## src/rtl/cae_disp_pkg.sv

```systemverilog
// Shared types and constants for the Convey dispatch controller:
// FSM state encoding, exception bit positions and AEG index helpers.
package cae_disp_pkg;

    localparam int AEG_IDX_W     = 18;
    localparam int DATA_W        = 64;
    localparam int EXC_W         = 16;
    localparam int RES_IDX_W     = 8;

    localparam int EXC_UNIMPL    = 0;
    localparam int EXC_AEG_RANGE = 1;
    localparam int EXC_BUSY      = 2;

    typedef enum logic [1:0] {
        ST_IDLE  = 2'd0,
        ST_START = 2'd1,
        ST_BUSY  = 2'd2,
        ST_DONE  = 2'd3
    } disp_state_e;

    function automatic logic aeg_in_range(input logic [AEG_IDX_W-1:0] idx, input int num_aeg);
        return (idx < AEG_IDX_W'(num_aeg));
    endfunction

endpackage

```

## src/rtl/cae_aeg_file.sv

```systemverilog
// AEG register file: NUM_AEG x 64-bit registers with three prioritised write
// ports (counter, dispatch, core result), one registered read port, flat view.
module cae_aeg_file
    import cae_disp_pkg::*;
#(
    parameter int NUM_AEG = 16
)
(
    input  logic                      clk,
    input  logic                      rst,
    input  logic                      cnt_wr_en,
    input  logic [DATA_W-1:0]         cnt_wr_data,
    input  logic                      dsp_wr_en,
    input  logic [AEG_IDX_W-1:0]      dsp_wr_idx,
    input  logic [DATA_W-1:0]         dsp_wr_data,
    input  logic                      res_wr_en,
    input  logic [RES_IDX_W-1:0]      res_wr_idx,
    input  logic [DATA_W-1:0]         res_wr_data,
    input  logic                      rd_en,
    input  logic [AEG_IDX_W-1:0]      rd_idx,
    output logic                      rd_vld,
    output logic [DATA_W-1:0]         rd_data,
    output logic [NUM_AEG*DATA_W-1:0] core_aeg
);

    localparam int SEL_W = (NUM_AEG > 1) ? $clog2(NUM_AEG) : 1;

    logic [DATA_W-1:0] aeg_r [NUM_AEG];
    logic              dsp_ok_s;
    logic              res_ok_s;
    logic              rd_ok_s;

    // Qualify each access with its index range; out-of-range accesses do nothing.
    always_comb begin
        dsp_ok_s = dsp_wr_en && aeg_in_range(dsp_wr_idx, NUM_AEG);
        res_ok_s = res_wr_en && ({1'b0, res_wr_idx} < 9'(NUM_AEG));
        rd_ok_s  = rd_en && aeg_in_range(rd_idx, NUM_AEG);
    end

    // Register writes; the counter owns the last AEG in its cycle, then dispatch, then result.
    always_ff @(posedge clk or posedge rst) begin
        if (rst) begin
            for (int i = 0; i < NUM_AEG; i++) begin
                aeg_r[i] <= 64'h0;
            end
        end else begin
            for (int i = 0; i < NUM_AEG; i++) begin
                if (cnt_wr_en && (i == NUM_AEG - 1)) begin
                    aeg_r[i] <= cnt_wr_data;
                end else if (dsp_ok_s && (dsp_wr_idx == AEG_IDX_W'(i))) begin
                    aeg_r[i] <= dsp_wr_data;
                end else if (res_ok_s && (res_wr_idx == RES_IDX_W'(i))) begin
                    aeg_r[i] <= res_wr_data;
                end
            end
        end
    end

    // Read port samples the pre-write contents, so a same-cycle write is not seen.
    always_ff @(posedge clk or posedge rst) begin
        if (rst) begin
            rd_vld  <= 1'b0;
            rd_data <= 64'h0;
        end else begin
            rd_vld <= rd_en;
            if (rd_ok_s) begin
                rd_data <= aeg_r[rd_idx[SEL_W-1:0]];
            end else begin
                rd_data <= 64'h0;
            end
        end
    end

    // Flatten the register array for the cores, AEG0 in the least significant word.
    always_comb begin
        for (int i = 0; i < NUM_AEG; i++) begin
            core_aeg[i*DATA_W +: DATA_W] = aeg_r[i];
        end
    end

endmodule

```

## src/rtl/cae_disp_ctrl.sv

```systemverilog
// Dispatch controller: decodes dispatched instructions, launches the cores,
// tracks their completion, reports exceptions and times each run.
module cae_disp_ctrl
    import cae_disp_pkg::*;
#(
    parameter int NUM_AEG    = 16,
    parameter int NUM_CORES  = 4,
    parameter int START_INST = 0
)
(
    input  logic                      clk,
    input  logic                      i_reset,
    input  logic                      disp_inst_vld,
    input  logic [4:0]                disp_inst,
    input  logic [AEG_IDX_W-1:0]      disp_aeg_idx,
    input  logic                      disp_aeg_rd,
    input  logic                      disp_aeg_wr,
    input  logic [DATA_W-1:0]         disp_aeg_wr_data,
    output logic [AEG_IDX_W-1:0]      disp_aeg_cnt,
    output logic [EXC_W-1:0]          disp_exception,
    output logic                      disp_idle,
    output logic                      disp_stall,
    output logic                      disp_rtn_data_vld,
    output logic [DATA_W-1:0]         disp_rtn_data,
    output logic [NUM_CORES-1:0]      core_start,
    input  logic [NUM_CORES-1:0]      core_done,
    output logic [NUM_AEG*DATA_W-1:0] core_aeg,
    input  logic                      res_wr_vld,
    input  logic [RES_IDX_W-1:0]      res_wr_idx,
    input  logic [DATA_W-1:0]         res_wr_data
);

    localparam logic [NUM_CORES-1:0] ALL_CORES = {NUM_CORES{1'b1}};
    localparam logic [NUM_CORES-1:0] NO_CORES  = {NUM_CORES{1'b0}};

    disp_state_e          state_r;
    logic [NUM_CORES-1:0] done_mask_r;
    logic [NUM_CORES-1:0] core_start_r;
    logic [DATA_W-1:0]    cycle_cnt_r;
    logic [EXC_W-1:0]     exc_r;

    logic                 is_start_s;
    logic                 all_done_s;
    logic                 cnt_wr_s;
    logic [EXC_W-1:0]     exc_nxt_s;

    // Instruction decode, completion detect and next exception vector.
    always_comb begin
        is_start_s = (disp_inst == 5'(START_INST));
        all_done_s = ((done_mask_r | core_done) == ALL_CORES);
        cnt_wr_s   = (state_r == ST_DONE);

        exc_nxt_s                = 16'h0;
        exc_nxt_s[EXC_UNIMPL]    = disp_inst_vld && (state_r == ST_IDLE) && !is_start_s;
        exc_nxt_s[EXC_AEG_RANGE] = (disp_aeg_rd || disp_aeg_wr) && !aeg_in_range(disp_aeg_idx, NUM_AEG);
        exc_nxt_s[EXC_BUSY]      = disp_inst_vld && (state_r != ST_IDLE);
    end

    // Control FSM with the start pulse, done mask, cycle counter and exception register.
    always_ff @(posedge clk or posedge i_reset) begin
        if (i_reset) begin
            state_r      <= ST_IDLE;
            done_mask_r  <= NO_CORES;
            core_start_r <= NO_CORES;
            cycle_cnt_r  <= 64'h0;
            exc_r        <= 16'h0;
        end else begin
            exc_r        <= exc_nxt_s;
            core_start_r <= NO_CORES;
            case (state_r)
                ST_IDLE: begin
                    if (disp_inst_vld && is_start_s) begin
                        state_r      <= ST_START;
                        done_mask_r  <= NO_CORES;
                        cycle_cnt_r  <= 64'h0;
                        core_start_r <= ALL_CORES;
                    end
                end
                ST_START: begin
                    state_r     <= ST_BUSY;
                    cycle_cnt_r <= cycle_cnt_r + 64'd1;
                end
                ST_BUSY: begin
                    cycle_cnt_r <= cycle_cnt_r + 64'd1;
                    done_mask_r <= done_mask_r | core_done;
                    if (all_done_s) begin
                        state_r <= ST_DONE;
                    end
                end
                ST_DONE: begin
                    state_r <= ST_IDLE;
                end
                default: begin
                    state_r <= ST_IDLE;
                end
            endcase
        end
    end

    cae_aeg_file #(
        .NUM_AEG (NUM_AEG)
    ) u_aeg_file (
        .clk         (clk),
        .rst         (i_reset),
        .cnt_wr_en   (cnt_wr_s),
        .cnt_wr_data (cycle_cnt_r),
        .dsp_wr_en   (disp_aeg_wr),
        .dsp_wr_idx  (disp_aeg_idx),
        .dsp_wr_data (disp_aeg_wr_data),
        .res_wr_en   (res_wr_vld),
        .res_wr_idx  (res_wr_idx),
        .res_wr_data (res_wr_data),
        .rd_en       (disp_aeg_rd),
        .rd_idx      (disp_aeg_idx),
        .rd_vld      (disp_rtn_data_vld),
        .rd_data     (disp_rtn_data),
        .core_aeg    (core_aeg)
    );

    assign disp_aeg_cnt   = AEG_IDX_W'(NUM_AEG);
    assign disp_idle      = (state_r == ST_IDLE);
    assign disp_stall     = (state_r != ST_IDLE);
    assign disp_exception = exc_r;
    assign core_start     = core_start_r;

endmodule

```

## config.mk

```make
export PLATFORM = asap7
export DESIGN_NAME = cae_disp_ctrl
export DESIGN_NICKNAME = d
export VERILOG_FILES = /design/src/rtl/cae_disp_pkg.sv /design/src/rtl/cae_aeg_file.sv /design/src/rtl/cae_disp_ctrl.sv
export SDC_FILE = /design/constraint.sdc
export NUM_CORES = 2
export LEC_CHECK = 0
export ABC_CLOCK_PERIOD_IN_PS = 4060
export BUFFER_PORTS_ARGS = -buffer_cell BUFx4_ASAP7_75t_R
export CORE_UTILIZATION = 59
export CORNER = TC
export DETAILED_ROUTE_END_ITERATION = 6
export HOLD_SLACK_MARGIN = 6.0
export PLACE_DENSITY = 0.87
export SLEW_MARGIN = 20
export SYNTH_ARGS = -nofsm -noshare
export SYNTH_HDL_FRONTEND = slang
export SYNTH_SLANG_ARGS = --single-unit
export TNS_END_PERCENT = 100
```

## constraint.sdc

```tcl
# times in ps, capacitances in fF
create_clock -name clk -period 4060 [get_ports clk]
set_clock_uncertainty 15 [all_clocks]
set_input_delay 203 -clock clk [delete_from_list [all_inputs] [get_ports clk]]
set_output_delay 203 -clock clk [all_outputs]
set_load 10 [all_outputs]
```

# Word-level counts from Yosys, hierarchy flattened
# Index checks and enable logic that the tools add are counted.
dict set report word_totals {
  register_bits 1166
  latchBits 0
  ramBits 0
  rom_bits 0
  inputBits 169
  output_inout_bits 1129
  elab_cells 181
  n_memories 0
}
dict set report op_classes {
  addsub 1
  multipliers 0
  div_mod_pow 0
  order_cmp 3
  eq_ne 36
  shift 0
  mux 46
  n_bitwise 2
  n_reduce_logical 70
}
# cell n
set ops {}
lappend ops {{64-bit two-way mux} 37}
lappend ops {{64-bit binary-select mux with 4-bit select} 1}
lappend ops {{18-bit by 4-bit == test with 1-bit output (second input constant)} 8}
lappend ops {{64-bit one-hot mux with 2 select lines} 1}
lappend ops {{18-bit by 3-bit == test with 1-bit output (second input constant)} 4}
lappend ops {{64-bit by 1-bit adder with 64-bit output (second input constant)} 1}
lappend ops {{8-bit by 4-bit == test with 1-bit output (second input constant)} 8}
lappend ops {{1-bit logical AND} 40}
lappend ops {{18-bit by 2-bit == test with 1-bit output (second input constant)} 2}
lappend ops {{2-bit nonzero test} 18}
lappend ops {{8-bit by 3-bit == test with 1-bit output (second input constant)} 4}
lappend ops {{18-bit by 1-bit == test with 1-bit output (second input constant)} 1}
lappend ops {{18-bit zero test} 1}
lappend ops {{18-bit by 5-bit < comparator with 1-bit output (second input constant)} 1}
lappend ops {{8-bit by 2-bit == test with 1-bit output (second input constant)} 2}
lappend ops {{4-bit two-way mux} 3}
lappend ops {{8-bit by 1-bit == test with 1-bit output (second input constant)} 1}
lappend ops {{8-bit zero test} 1}
lappend ops {{8-bit by 5-bit < comparator with 1-bit output (second input constant)} 1}
lappend ops {{2-bit one-hot mux with 4 select lines} 1}
lappend ops {{4-bit one-hot mux with 2 select lines} 1}
lappend ops {{2-bit AND reduction} 3}
lappend ops {{5-bit greater-or-equal comparator (second input constant)} 1}
lappend ops {{5-bit zero test} 1}
lappend ops {{other kinds (13)} 16}

# Depth between registers and ports, before layout
dict set report logic_depth {
  depth_word 6
  depth_mapped 9
  ltp_nobuf 6
}

# Cells and area by module
# From an unflattened synthesis, not the netlist that was laid out.
dict set report unflattened {
  cells_unflattened 8809
  hier_area_um2 1130.694
}
# mod instances cells_per_inst area_each_um2 seq_area_each_um2
set by_module_without_submodules {}
lappend by_module_without_submodules {cae_aeg_file 1 8321 1067.314 412.818}
lappend by_module_without_submodules {cae_disp_ctrl 1 488 63.379 28.052}

# Worst setup path before layout
# OpenSTA, ideal clock, no wires.
dict set report synth_path {
  path_type {in2reg}
  from {input disp_aeg_idx[10]}
  to {register u_aeg_file.aeg_r (netlist bit u_aeg_file.core_aeg[678])}
  setup_ps 26.1
  arrival_ps 481.2
  required_time_ps 4018.9
  slack_ps 3537.7
  cell_stages 9
  path_buffers 3
  path_cell_list {OR4x1 > OR5x1 > OR3x1 > BUFx3 > OR2x2 > BUFx3 > BUFx3 > OA211x2 > AOI21x1}
}
dict set report synth_between {
  elab_chain_len 4
  word_cells_on_any_way 6
  cone_classes {order compare: 1; eq/ne: 1; mux: 1; reduce/logical: 3}
}
# item line
set synth_rtl {}
lappend synth_rtl {{start, declared} cae_disp_ctrl.sv:15} ;# input logic [AEG_IDX_W-1:0] disp_aeg_idx,
lappend synth_rtl {{18-bit by 5-bit < comparator with 1-bit output} cae_disp_pkg.sv:22} ;# return (idx < AEG_IDX_W'(num_aeg));
lappend synth_rtl {{1-bit logical AND} cae_aeg_file.sv:35} ;# dsp_ok_s = dsp_wr_en && aeg_in_range(dsp_wr_idx, NUM_AEG);
lappend synth_rtl {{1-bit logical AND (*)} cae_aeg_file.sv:50} ;# end else if (dsp_ok_s && (dsp_wr_idx == AEG_IDX_W'(i))) begin
lappend synth_rtl {{64-bit two-way mux or 2-bit nonzero test (tied branches)} --}
lappend synth_rtl {{end signal, assigned by index} cae_aeg_file.sv:49} ;# aeg_r[i] <= cnt_wr_data;
lappend synth_rtl {{end signal, assigned by index} cae_aeg_file.sv:51} ;# aeg_r[i] <= dsp_wr_data;
lappend synth_rtl {{end signal, assigned by index} cae_aeg_file.sv:53} ;# aeg_r[i] <= res_wr_data;
lappend synth_rtl {{end, declared} cae_aeg_file.sv:28} ;# logic [DATA_W-1:0] aeg_r [NUM_AEG];
# Mark *: on every way between the ends. The rest lies on a longest branch, timed or not.
# A chain may end at the register's enable or synchronous reset.

==> impl_metrics.csv <==
group,metric,value,unit
global_route,grt_pass1_vias,82325,
sta,hold_ws,49.6,ps
cells_and_area,diodes,0,
run,max-cap-violations,0,
pwr,power_density,874,nW/um2
sta,rsz0062_at_grt,"no",
detailed_routing,vias,97898,
floorplanning,die_y,44.8,um
yosys,netlist_instances,8242,
yosys,synth_ff_type,"DFFASRHQNx1",
clocking,clk_pin_slew_worst_paths,16,ps
clocking,cts.htree.levels,2,
place,place.gp.congestion,0.655,
min_path,holdCritStartpoint,"u_aeg_file.core_aeg[997]",
global_route,grt_overflow,0,
yosys,synthArstFlopShare,100,%
yosys,yosysUniqueCellTypes,30,
setup_path,arrival,850,ps
place,hpwl,27600,um
place,portBuffers,1266,
setup_path,required,4169,ps
floorplanning,rows,158,
cells_and_area,multi_input_area,517,um2
clocking,numCtsBuffers,61,
setup_path,rrSetupSlack,3578,ps
clocking,cts_hold_buf,0,
clocking,clock_sinks,1163,
cells_and_area,syn2layout_area_growth,17.0,%
detailed_routing,ant_nets,0,
setup_path,criticalPathCategory,"input port to async pin",
cells_and_area,drive_gt1_share,32.5,%
global_route,grt_max_degree,137,
yosys,synth-seq-cells,1163,
detailed_routing,drc,0,
sta,final.period_utilization,18.3,%
floorplanning,die_w,44.8,um
clocking,clk_path_buf_depth,3,
yosys,yosys.area.top_type,"DFFASRHQNx1",
clocking,ctsResizeCount,0,
sta,setup_violations,0,
floorplanning,core,1820,um2
sta,finalMaxSlewViolations,0,
sta,worst_pin_slew,266,ps
sta,max_slew_margin,16.9,%
yosys,synth_area_leaders,"DFFASRHQNx1 (41%), OA211x2 (17%), NAND2x1 (13%), AOI21x1 (10%), BUFx2 (5.8%)",
sta,max_freq,1350,MHz
clocking,clk_latency,106,ps
floorplanning,start_util,59.2,%
sta,hold_viol,0,
cells_and_area,final_nets,10208,
setup_path,startpoint,"i_reset",
cells_and_area,register_area,441,um2
min_path,hold_class,"flip-flop to flip-flop",
status,status,"finished clean",
setup_path,critical_path.endpoint_type,"async pin",
sta,fin_tns_setup,0,ps
floorplanning,die_area,2000,um2
clocking,cts_tree,"done",
detailed_routing,avgViaCountPerCell,9.34,
global_route,grt_pass1_wl,55200,um
setup_path,r2r_start,"state_r[0]",
setup_path,path_max_fanout,82,
yosys,yosys_warnings,1,
detailed_routing,drtIter0Drc,3792,
sta,min_period,742,ps
detailed_routing,avgRoutedWirePerCell,3.84,um
detailed_routing,drt-total-wl,40300,um
setup_path,start_kind,"input port",
global_route,grtUsageTotal,22.9,%
cells_and_area,nFillCells,8749,
yosys,seq_area_frac_synth,40.9,%
pwr,irDropWorstVdd,0.689,mV
yosys,syn_area,1080,um2
clocking,cts-root-buf,"BUFx16f",
yosys,avgSynthCellArea,0.131,um2
pwr,leakage,1.15,uW
floorplanning,ios,1298,
clocking,postCtsSetupBuffers,0,
yosys,netlist_top_cells_count,"NAND2x1 (1,549), OA211x2 (1,542), INVx1 (1,192)",
yosys,synth_most_common_cell,"NAND2x1",
detailed_routing,firstDrtPassIters,5,
yosys,yosysTopAreaCellShare,40.9,%
where the power goes:
part	switching, uW	internal [uW]	total (uW)	leakage [uW]
Sequential	43.3	341	385	0.227
Combinational	270	142	413	0.871
Clock	127	177	304	0.0531
Total	440	661	1100	1.15
worst max-delay path: stages:
cell	delay (ps)
BUFx4	25
INVx4	33
BUFx6f	61
BUFx3	87
BUFx3	96
BUFx3	111
BUFx3	100
flip-flops by register name, summed over array words and instances (netlist names):
signal               flops
u_aeg_file.rd_vld        1
state_r                  2
done_mask_r              4
disp_exception           3
u_aeg_file.core_aeg   1024
u_aeg_file.rd_data      64
core_start               1
cycle_cnt_r             64
through the flow:
stage	std cells	setup WS, ps	area, um2	power (uW)	util, %
after CTS	10468	3350	1250	1090	68.8
after global routing	10487	3300	1260	1120	69.2
final	10487	3318	1260	1100	69.2
after global placement	10353	3249	1220	792	67.0
after floorplan	9434	571	1130	716	-
after detailed placement	10353	3240	1220	796	67.0
layout make-up:
class	instances	share of cell area, %
multi-input combinational	4966	41.0
sequential	1163	35.0
timing repair buffer	1461	12.2
inverter	1192	4.15
tie	1194	4.14
clock buffer	95	2.55
tap	396	0.915
clock inverter	20	0.131
per-layer routing:
metal | GRT usage (%) | routed length, um | vias up
M4 | 13.3 | 9840 | 2192
M5 | 8.49 | 2570 | 112
M6 | 0.217 | 125 | 14
M1 | - | - | 30097
M7 | 0.212 | 48 | -
M3 | 44.3 | 18500 | 14514
M2 | 47.3 | 9180 | 50969
path summary, 6_finish.rpt:
check                                                 to  depth (start not counted)
worst max register to register           cycle_cnt_r[32]                          6
max in group clk                u_aeg_file.core_aeg[596]                          6
worst min register to register  u_aeg_file.core_aeg[997]                          1
worst max-delay path            u_aeg_file.core_aeg[694]                          7
min in group asynchronous       u_aeg_file.core_aeg[467]                          2
worst min-delay path            u_aeg_file.core_aeg[997]                          1
cells by family (layout without fill, tap and decap cells):
| family | count (synthesis) | count (layout) | share of synthesized area [%] |
|---|---|---|---|
| AO/OA/AOI/OAI | 2764 | 2764 | 29.8 |
| AND/OR/NAND/NOR | 2178 | 2178 | 17.8 |
| buffers and inverters | 2111 | 2768 | 11.2 |
| flip-flops | 1163 | 1163 | 40.9 |
| XOR/XNOR | 24 | 24 | 0.357 |
| other | 2 | 1194 | 0.00811 |
placed cells by master, fill, tap and decap left out, types with 147 or more instances in the layout:
| cell type | n |
|---|---|
| AND3x1 | 147 |
| INVx1 | 1188 |
| NAND2x1 | 1549 |
| BUFx4 | 1264 |
| OR3x1 | 320 |
| AOI21x1 | 964 |
| TIEHIx1 | 1164 |
| BUFx3 | 148 |
| DFFASRHQNx1 | 1163 |
| OA211x2 | 1542 |
(Power assumes the default switching activity.)
